==> src/rtl/pipeline_stall_controller.sv <==
// Hazard and sequencing controller for a five-stage pipeline: generates per-stage
// write enables and bubble requests, runs the halt/drain/resume sequence, keeps perf counters.
module pipeline_stall_controller #(
    parameter int CNT_WIDTH   = 32,
    parameter int MEM_TIMEOUT = 16,
    parameter int DRAIN_DEPTH = 4
) (
    input  logic                 clk,
    input  logic                 reset_n,
    input  logic [4:0]           id_rs1_address,
    input  logic [4:0]           id_rs2_address,
    input  logic                 id_uses_rs1,
    input  logic                 id_uses_rs2,
    input  logic [4:0]           ex_rd_address,
    input  logic                 ex_is_load,
    input  logic [1:0]           mem_next_pc_src,
    input  logic                 mem_ram_req,
    input  logic                 ram_ready,
    input  logic                 halt_req,
    input  logic                 resume,
    output logic                 pc_wren,
    output logic                 if_id_wren,
    output logic                 id_ex_wren,
    output logic                 ex_mem_wren,
    output logic                 mem_wb_wren,
    output logic                 if_id_flush,
    output logic                 id_ex_flush,
    output logic                 ex_mem_flush,
    output logic                 halted,
    output logic                 mem_timeout,
    output logic [CNT_WIDTH-1:0] stall_cycles,
    output logic [CNT_WIDTH-1:0] flush_count,
    output logic [1:0]           fsm_state
);
    typedef enum logic [1:0] {
        RUN      = 2'd0,
        MEM_WAIT = 2'd1,
        DRAIN    = 2'd2,
        HALTED   = 2'd3
    } state_t;

    state_t     state, state_next;
    logic [7:0] wait_cnt;
    logic [3:0] drain_cnt, drain_next;
    logic       memw, redir, lu, redir_taken;
    logic [4:0] wren;
    logic [2:0] flush;

    assign memw  = mem_ram_req & ~ram_ready;
    assign redir = (mem_next_pc_src != 2'd0);
    assign lu    = ex_is_load && (ex_rd_address != 5'd0) &&
                   ((id_uses_rs1 && (id_rs1_address == ex_rd_address)) ||
                    (id_uses_rs2 && (id_rs2_address == ex_rd_address)));

    // wren = {pc, if_id, id_ex, ex_mem, mem_wb}; flush = {if_id, id_ex, ex_mem}
    always_comb begin
        state_next  = state;
        drain_next  = drain_cnt;
        wren        = 5'b00000;
        flush       = 3'b000;
        redir_taken = 1'b0;
        case (state)
            RUN, MEM_WAIT, DRAIN: begin
                if (memw) begin
                    if (state == RUN) state_next = MEM_WAIT;
                end else begin
                    if (redir) begin
                        wren        = 5'b11111;
                        flush       = 3'b111;
                        redir_taken = 1'b1;
                    end else if (lu) begin
                        wren  = 5'b00111;
                        flush = 3'b010;
                    end else begin
                        wren = 5'b11111;
                    end
                    if (state == DRAIN) begin
                        // Fetch is blocked while draining; a squashed ID slot keeps IF/ID bubbling.
                        if (!redir) wren[4] = 1'b0;
                        if (redir || !lu) begin
                            wren[3]    = 1'b1;
                            flush[2]   = 1'b1;
                            drain_next = drain_cnt - 4'd1;
                            if (drain_cnt == 4'd1) state_next = HALTED;
                        end
                    end else if (state == MEM_WAIT) begin
                        state_next = RUN;
                    end else if (halt_req) begin
                        state_next = DRAIN;
                        drain_next = 4'(DRAIN_DEPTH);
                    end
                end
            end
            HALTED: begin
                if (resume) state_next = RUN;
            end
            default: state_next = RUN;
        endcase
    end

    // Enables are forced off the moment reset is asserted, independent of the clock.
    assign {pc_wren, if_id_wren, id_ex_wren, ex_mem_wren, mem_wb_wren} = reset_n ? wren : 5'b00000;
    assign {if_id_flush, id_ex_flush, ex_mem_flush} = reset_n ? flush : 3'b000;
    assign fsm_state = state;

    always_ff @(posedge clk or negedge reset_n) begin
        if (!reset_n) begin
            state        <= RUN;
            wait_cnt     <= 8'd0;
            drain_cnt    <= 4'd0;
            halted       <= 1'b0;
            mem_timeout  <= 1'b0;
            stall_cycles <= '0;
            flush_count  <= '0;
        end else begin
            state     <= state_next;
            drain_cnt <= drain_next;
            halted    <= (state_next == HALTED);
            if (memw && state != HALTED) begin
                if (wait_cnt != 8'hff) wait_cnt <= wait_cnt + 8'd1;
                if (wait_cnt == 8'(MEM_TIMEOUT - 1)) mem_timeout <= 1'b1;
            end else begin
                wait_cnt <= 8'd0;
            end
            if (state != HALTED && (memw || lu) && stall_cycles != '1)
                stall_cycles <= stall_cycles + 1'b1;
            if (redir_taken && flush_count != '1)
                flush_count <= flush_count + 1'b1;
        end
    end
endmodule
==> config.mk <==
export PLATFORM = ihp-sg13g2
export DESIGN_NAME = pipeline_stall_controller
export DESIGN_NICKNAME = d
export VERILOG_FILES = /design/src/rtl/pipeline_stall_controller.sv
export SDC_FILE = /design/constraint.sdc
export NUM_CORES = 1
export LEC_CHECK = 0
export BUFFER_PORTS_ARGS = -buffer_cell sg13g2_buf_2
export CELL_PAD_IN_SITES_DETAIL_PLACEMENT = 0
export CELL_PAD_IN_SITES_GLOBAL_PLACEMENT = 1
export CORE_MARGIN = 22
export CORE_UTILIZATION = 44
export DETAILED_ROUTE_END_ITERATION = 12
export PLACE_DENSITY_LB_ADDON = 0.2
export SYNTH_ARGS = -nofsm -noshare
export SYNTH_HDL_FRONTEND = slang
export SYNTH_SLANG_ARGS = --single-unit
==> constraint.sdc <==
create_clock -name clk -period 1.62 [get_ports clk]
set_input_delay 0.405 -clock clk [delete_from_list [all_inputs] [get_ports clk]]
set_output_delay 0.405 -clock clk [all_outputs]
set_load 0.02 [all_outputs]
==> qor.yml, run 1 <==
status:
  outcome: "complete, but fails checks"
  violations: "fanout limit, setup timing"
power:
  power.switching_uw: 1090
  seq_power_share_pct: 60.8
  p_leak_uw: 0.480
  p_int_uw: 4080
  vdd_drop_max_v: 0.00558
  p_clk_share_pct: 24.1
  swShare_pct: 21.1
  power_density_nw_per_um2: 572
  p_comb_share_pct: 15.2
  power_uw: 5170
clock_tree:
  root_buffer: "buf_4"
  htreeDepth: 4
  holdBufCountCts: 0
  clk_pin_slew_ns: 0.04
  cts-buffers-inserted: 17
  cts_buffer_depth: 2
  cts_tree: "done"
  cts_sinks: 80
  clock_latency_ns: 0.33
routing:
  vias: 3211
  drc: 0
  wirelength_um: 14200
  drtIter0Drc: 94
  via_per_inst: 5.79
  dr.pass1.iters: 4
  final_antenna_net_count: 0
  wl_per_cell_um: 25.6
logic_synthesis:
  syn_nets: 400
  synthSimpleGateAreaFrac_pct: 25.2
  synth_flop_cell: "dfrbpq_1"
  synth_seq_area_share_pct: 54.9
  synth_cell_types: 30
  synth-seq-cells: 80
  synth_comb_area_leader: "simple AND/OR/NAND/NOR gates"
  avgSynthCellArea_um2: 19.1
  synth-xor-area-share_pct: 15.2
  synthTopCellsByCount: "80 x dfrbpq_1, 49 x xnor2_1, 40 x nand3_1, 31 x nand2_1, 26 x xor2_1"
  ys_top_cells_by_area: "dfrbpq_1 55%, xnor2_1 10%, xor2_1 5.3%, nand3_1 5.1%, nand2_1 3.2%"
  synth_compound_area_share_pct: 3.00
  synth_area_um2: 7140
  yosysTopAreaCell: "dfrbpq_1"
  synthMuxAreaShare_pct: 0
  synth.top_cell.area_share_pct: 54.9
  ys_warn_count: 1
  synthCells: 374
  synthMostInstantiatedCell: "dfrbpq_1"
global_routing:
  grt_pass1_vias: 3380
  grt_pass1_wl_um: 22100
  grt_usage_pct: 6.76
  grt_overflow_total: 0
  antenna_found_initial: 0
  grt_max_degree: 17
floorplan:
  rows: 33
  taps: 0
  die_w_um: 171
  dieArea_um2: 29400
  initial_core_util_pct: 45.0
  die_y_um: 171
  design.core.area_um2: 15900
  ios: 102
timing:
  finalHoldViolations: 0
  setup_slack_ns: -0.169
  drv_fanout: 1
  finalSetupViolCount: 11
  holdWs_ns: 0.238
  drv_slew: 0
  slew_headroom_pct: 85.0
  tns_ns: -0.860
  period_needed_ns: 1.79
  rsz0062_at_grt: "true"
  tightest_slew_ns: 0.377
  skew_ns: 0.00562
  fin_crit_sh_pct: 110
  fmax_mhz: 559
layout:
  finish.instance_area_um2: 9040
  final_nets: 583
  drive_above_1_share_pct: 25.6
  final_util_pct: 57.0
  register_area_um2: 3920
  fillerInstances: 860
  diodes: 0
  syn2layout_area_growth_pct: 26.7
  multi_input_area_um2: 3120
placed_design:
  placedInstanceArea_um2: 8400
  io_buffers: 101
  place_hpwl_um: 11100
  gp_congestion: 0.517
setup_path:
  critPathArrivalTime_ns: 1.38
  end_kind: "output pin"
  cp.required_ns: 1.21
  rrSetupSlack_ns: 0.18
  crit_type: "input port to output pin"
  worstPathMaxFanout: 3
  start_kind: "input port"
min_path:
  hp-class: "input port to flop"
run:
  max_cap_viol_count: 0
==> through the flow <==
step	cells	worst slack, ns
after floorplan	374	0.00333
after global placement	519	-0.119
after global routing	555	-0.256
final	555	-0.169
after detailed placement	519	-0.133
after CTS	555	-0.101
==> flip-flops by register name, summed over array words and instances (netlist names) <==
register,flops
flush_count,32
fsm_state,2
drain_cnt,4
wait_cnt,8
halted,1
mem_timeout,1
stall_cycles,32
==> cells by family after synthesis <==
family | count (synthesis)
simple gates | 181
compound gates | 22
flops | 80
buf+inv | 16
xor+xnor | 75
==> critical path, stage by stage <==
cell and delay, ns:
buf_2 0.06, buf_1 0.09, xnor2_1 0.10, and2_1 0.11, a22oi_1 0.09, buf_1 0.10, nand2b_1 0.10, buf_1 0.10
a21oi_2 0.09, buf_2 0.12
==> final timing paths <==
kind | start | to | cells past startpoint
worst max-delay path | ex_rd_address[4] | id_ex_flush | 10
max in group asynchronous | reset_n | stall_cycles[12] | 5
worst min register to register | mem_timeout | mem_timeout | 1
worst max register to register | stall_cycles[0] | stall_cycles[2] | 8
min in group asynchronous | reset_n | flush_count[1] | 2
worst min-delay path | resume | fsm_state[1] | 2
==> cell usage in the layout, fill, tap and decap left out, types with 8 or more instances in the layout <==
master / n
buf_2: 107
dfrbpq_1: 80
buf_1: 57
xnor2_1: 49
nand3_1: 40
nand2_1: 31
xor2_1: 26
buf_8: 21
nand4_1: 17
and4_1: 14
nor2_1: 13
and2_1: 12
and3_1: 11
nor3_1: 9
inv_1: 9
a21oi_1: 9
nand2b_1: 9
o21ai_1: 8
==> per-layer routing <==
metal	global-route usage (%)	share of wire, %	wire length, um	vias to the layer above
Metal1	-	-	-	1739
Metal2	17.0	55	7860	1414
Metal3	10.7	43	6130	52
Metal4	0.159	1.5	217	6
Metal5	0	0.056	8	-
==> cell type report <==
| cell class | count | share of cell area, % |
|---|---|---|
| Clock buffer | 17 | 4.33 |
| Inverter | 9 | 0.542 |
| Multi-Input combinational cell | 278 | 34.5 |
| Sequential cell | 80 | 43.3 |
| Timing Repair Buffer | 171 | 17.3 |
==> timing repair <==
action                     CTS  global route
setup endpoints to repair    4            29
setup buffers               19             5
gates resized for setup      7             4
pin swaps                   10            12
==> power groups by stage <==
stage / registers (uW) / logic, uW / clock network (uW)
2_1_floorplan: 3230 / 337 / 0
3_3_place_gp: 3160 / 745 / 0
3_5_place_dp: 3170 / 759 / 0
4_1_cts: 3140 / 780 / 1280
5_1_grt: 3170 / 866 / 1350
6_report: 3140 / 783 / 1240
No activity file was read; power rests on OpenSTA's default activity.
==> inputs of run 2 (changes only) <==
--- a/config.mk
+++ b/config.mk
@@ -5,12 +5,12 @@
 export SDC_FILE = /design/constraint.sdc
 export NUM_CORES = 1
 export LEC_CHECK = 0
-export BUFFER_PORTS_ARGS = -buffer_cell sg13g2_buf_2
 export CELL_PAD_IN_SITES_DETAIL_PLACEMENT = 0
 export CELL_PAD_IN_SITES_GLOBAL_PLACEMENT = 1
 export CORE_MARGIN = 22
-export CORE_UTILIZATION = 44
+export CORE_UTILIZATION = 50
 export DETAILED_ROUTE_END_ITERATION = 12
+export DONT_BUFFER_PORTS = 1
 export PLACE_DENSITY_LB_ADDON = 0.2
 export SYNTH_ARGS = -nofsm -noshare
 export SYNTH_HDL_FRONTEND = slang
==> run 2 against run 1 <==
- the flow still finishes with violations (fanout limit, setup timing)
- sequential power down 3%
- register-to-register slack worse by 0.02 ns
- worst hold slack worse by 0.082 ns
- largest cell class unchanged
- highest routed layer is now Metal4
==> qor.yml, run 2 (synthesized netlist as in run 1, its figures left out) <==
layout:
  fillerInstances: 736
  register_area_um2: 3920
  final_nets: 498
  drive_above_1_share_pct: 7.02
  diodes: 0
  final_util_pct: 58.2
  final_cell_mix: "80 x dfrbpq_1, 78 x buf_1, 49 x xnor2_1"
  multi_input_area_um2: 3100
  reg.largest.list: "flush_count: 32 flops, stall_cycles: 32 flops, wait_cnt: 8 flops"
  syn2layout_area_growth_pct: 13.6
  final_common_cell: "dfrbpq_1"
clock_tree:
  cts_sinks: 80
  htreeDepth: 4
  clock_latency_ns: 0.33
  cts_tree: "done"
  root_buffer: "buf_4"
  clk_pin_slew_ns: 0.03
  cts_buffer_depth: 2
  cts-buffers-inserted: 17
routing:
  drtIter0Drc: 101
  via_per_inst: 6.14
  wl_per_cell_um: 27.8
  final_antenna_net_count: 0
  wirelength_um: 13100
  dr.pass1.iters: 4
  vias: 2884
  drc: 0
global_routing:
  antenna_found_initial: 0
  grt_usage_pct: 6.90
  grt_max_degree: 83
  grt_pass1_wl_um: 20500
  grt_pass1_vias: 3003
  grt_overflow_total: 0
status:
  violations: "fanout limit, setup timing"
  outcome: "complete, but fails checks"
floorplan:
  dieArea_um2: 26700
  ios: 102
  initial_core_util_pct: 51.2
  die_y_um: 163
  design.core.area_um2: 13900
  die_w_um: 163
  taps: 0
  rows: 31
timing:
  tightest_slew_ns: 0.372
  holdWs_ns: 0.156
  finalSetupViolCount: 3
  drv_fanout: 1
  finalHoldViolations: 0
  drv_slew: 0
  rsz0062_at_grt: "true"
  period_needed_ns: 1.68
  setup_slack_ns: -0.0554
  fmax_mhz: 597
  slew_headroom_pct: 85.2
  skew_ns: 0.00376
  fin_crit_sh_pct: 103
power:
  p_leak_uw: 0.405
  vdd_drop_max_v: 0.00852
  power_density_nw_per_um2: 616
setup_path:
  start_kind: "input port"
  crit_slowest_cell: "nor4_2"
  crit_family: "compound AO/OA/AOI/OAI gates"
  path_cells: "xor2_1 > nor4_2 > a22oi_1 > nand2b_1 > o21ai_1 > a21oi_1 > buf_4"
  critical_path.max_stage_delay_ns: 0.16
  critPathArrivalTime_ns: 1.27
  end_kind: "output pin"
  worstPathMaxFanout: 4
  crit_type: "input port to output pin"
  crit_buf_inv: 1
  cp.required_ns: 1.21
run:
  max_cap_viol_count: 0
min_path:
  hp-class: "input port to flop"
placed_design:
  place_hpwl_um: 10100
  gp_congestion: 0.504
  pre_cts_slack_ns: -0.0358
  io_buffers: 0
==> run 2: cell count changes in the layout (fill, tap and decap cells not counted), sizes merged <==
cell,before,now
buf,188,103
==> run 2: area by class of cell <==
| cell class | count | area share (%) |
|---|---|---|
| Clock buffer | 17 | 4.83 |
| Inverter | 9 | 0.604 |
| Multi-Input combinational cell | 278 | 38.2 |
| Sequential cell | 80 | 48.3 |
| Timing Repair Buffer | 86 | 8.01 |
==> run 2: timing repair <==
item / CTS / global route
hold buffers: 0 / 0
setup buffers: 11 / 4
resized for setup: 0 / 3
cloned: 0 / 0
setup endpoints to repair: 3 / 15
pin swaps: 2 / 5
==> run 2: report_power, final <==
part | internal (uW) | switching [uW]
combinational | 260 | 454
clock | 743 | 482
sequential | 2980 | 79.7
total | 3980 | 1020
==> run 2: per-stage QoR <==
step / cell area, um^2 / total power [uW] / cells / setup TNS (ns)
6_report: 8110 / 5000 / 470 / -0.120
5_1_grt: 8110 / 5200 / 470 / -0.364
4_1_cts: 8090 / 5030 / 468 / -0.0840
3_5_place_dp: 7620 / 3790 / 440 / -0.0989
3_3_place_gp: 7620 / 3770 / 440 / -0.0202
2_1_floorplan: 7140 / 3570 / 374 / 0
==> run 2: worst paths after layout <==
check | startpoint | slack, ns | to | cells after the start
min in group asynchronous | reset_n | 0.17 | flush_count[3] | 0
max reg2reg | flush_count[3] | 0.16 | flush_count[15] | 7
min | resume | 0.16 | fsm_state[1] | 1
max in group asynchronous | reset_n | 1.37 | stall_cycles[4] | 0
max | ex_rd_address[3] | -0.06 | if_id_flush | 7
min reg2reg | drain_cnt[0] | 0.32 | drain_cnt[0] | 2
==> run 2: routing by layer <==
| layer | vias to the layer above | track usage [%] | wire length (um) |
|---|---|---|---|
| Metal5 | - | 0 | 0 |
| Metal4 | 0 | 0 | 74 |
| Metal3 | 23 | 10.3 | 5580 |
| Metal2 | 1293 | 18.2 | 7430 |
| Metal1 | 1568 | - | - |
==> inputs of run 3 (changes only) <==
--- a/config.mk
+++ b/config.mk
@@ -11,7 +11,7 @@
 export CORE_UTILIZATION = 50
 export DETAILED_ROUTE_END_ITERATION = 12
 export DONT_BUFFER_PORTS = 1
-export PLACE_DENSITY_LB_ADDON = 0.2
+export PLACE_DENSITY = 0.84
 export SYNTH_ARGS = -nofsm -noshare
 export SYNTH_HDL_FRONTEND = slang
 export SYNTH_SLANG_ARGS = --single-unit
==> run 3 against run 2 <==
- the run still ends with fanout limit, setup timing unresolved
- non-clock buffer count fell by 1
- die area did not move
- clock-buffer cell count did not move
- via count rose by 2.3%
- final cell count fell by 0.21%
- critical endpoint is now pc_wren
- critical path type unchanged
==> qor.yml, run 3 (synthesized netlist as in run 1, its figures left out) <==
routing:
  drc: 0
  via_per_inst: 6.29
  wl_per_cell_um: 28.7
  dr.pass1.iters: 4
  wirelength_um: 13400
  drtIter0Drc: 134
  final_antenna_net_count: 0
  dr_wl_metal3_um: 5540
  wl_metal4_um: 99
  vias: 2950
  wl_metal2_um: 7810
clock_tree:
  clk_pin_slew_ns: 0.03
  cts_sinks: 80
  clock_latency_ns: 0.33
  root_buffer: "buf_4"
  cts_buffer_depth: 2
  cts-buffers-inserted: 17
  htreeDepth: 4
  cts_tree: "done"
timing:
  setup_slack_ns: -0.0546
  holdWs_ns: 0.177
  drv_fanout: 1
  tightest_slew_ns: 0.365
  rsz0062_at_grt: "true"
  fmax_mhz: 597
  slew_headroom_pct: 85.5
  period_needed_ns: 1.67
  drv_slew: 0
  fin_crit_sh_pct: 103
  skew_ns: 0.00656
  finalSetupViolCount: 3
  finalHoldViolations: 0
setup_path:
  critPathArrivalTime_ns: 1.27
  critical_path.max_stage_delay_ns: 0.16
  rrSetupSlack_ns: 0.18
  ff2ff_path_depth: 9
  reg2reg_from: "fsm_state[1]"
  worstPathMaxFanout: 3
  crit_type: "input port to output pin"
  cp.required_ns: 1.21
  end_kind: "output pin"
  r2r_end: "flush_count[15]"
  crit_slowest_cell: "nor4_2"
  start_kind: "input port"
  path_cells: "xor2_1 > nor4_2 > a22oi_1 > nand3b_1 > and2_2 > nor2b_1 > buf_2"
power:
  p_leak_uw: 0.409
  power_density_nw_per_um2: 616
  power_uw: 5000
  vdd_drop_max_v: 0.0117
floorplan:
  taps: 0
  ios: 102
  design.core.area_um2: 13900
  dieArea_um2: 26700
  die_y_um: 163
  die_w_um: 163
  rows: 31
  initial_core_util_pct: 51.2
layout:
  syn2layout_area_growth_pct: 13.7
  final_nets: 497
  finish.instance_area_um2: 8120
  final_cell_mix: "80 x dfrbpq_1, 77 x buf_1, 49 x xnor2_1"
  diodes: 0
  drive_above_1_share_pct: 7.46
  reg.largest.list: "flush_count: 32 flops, stall_cycles: 32 flops, wait_cnt: 8 flops"
  final_common_cell: "dfrbpq_1"
min_path:
  hp-class: "input port to async pin"
run:
  max_cap_viol_count: 0
global_routing:
  grt_max_degree: 83
  grt_overflow_total: 0
  grt_pass1_wl_um: 21300
  grt_usage_pct: 7.11
  antenna_found_initial: 0
  grt_pass1_vias: 3156
status:
  violations: "fanout limit, setup timing"
  outcome: "complete, but fails checks"
placed_design:
  io_buffers: 0
  place_hpwl_um: 10500
  placedInstanceArea_um2: 7650
  gp_congestion: 0.525
-- run 3: worst max path at each step --
stage,start,endpoint,depth (start not counted)
after floorplan,ex_rd_address[2],pc_wren,6
after global placement,ex_rd_address[2],pc_wren,7
after detailed placement,ex_rd_address[2],stall_cycles[1],9
after CTS,ex_rd_address[2],if_id_flush,7
after global routing,ex_rd_address[4],pc_wren,7
final,ex_rd_address[4],pc_wren,7
-- run 3: through the flow --
step                TNS, ns  utilization (%)  instances  setup WS (ns)
finish               -0.136             58.2        469        -0.0546
global route         -0.644             58.2        469         -0.174
floorplan                 0                -        374        0.00333
CTS                  -0.101             57.8        465        -0.0399
global placement    -0.0410             54.9        445        -0.0187
detailed placement   -0.219             54.9        445        -0.0394
-- run 3: power by group --
group / internal, uW / switching [uW]
sequential: 2980 / 82.8
clock: 743 / 488
combinational: 253 / 455
total: 3980 / 1030
-- run 3: final cells by class --
type                            count  area, um^2
Fill cell                         717        5830
Sequential cell                    80        3920
Multi-Input combinational cell    278        3120
Timing Repair Buffer               85         642
Clock buffer                       17         392
Inverter                            9        49.0
-- run 3: layer usage --
metal   global-route usage (%)  vias up  part of all wire (%)
Metal5                       0        -                     0
Metal4                       0        0                  0.74
Metal3                    10.6       22                    41
Metal2                    18.9     1365                    58
Metal1                       -     1563                     -
-- run 3: critical path: cells and delay by family --
| family | cells | cell delay, ns |
|---|---|---|
| AND/OR/NAND/NOR | 4 | 0.51 |
| AO/OA/AOI/OAI | 1 | 0.15 |
| buffers and inverters | 1 | 0.10 |
| XOR/XNOR | 1 | 0.10 |
-- run 3: repair_timing --
action	CTS	global route
resized for setup	0	6
hold buffers	0	0
setup endpoints to repair	7	17
setup buffers	3	4
pin swaps	2	2
gates cloned	0	0
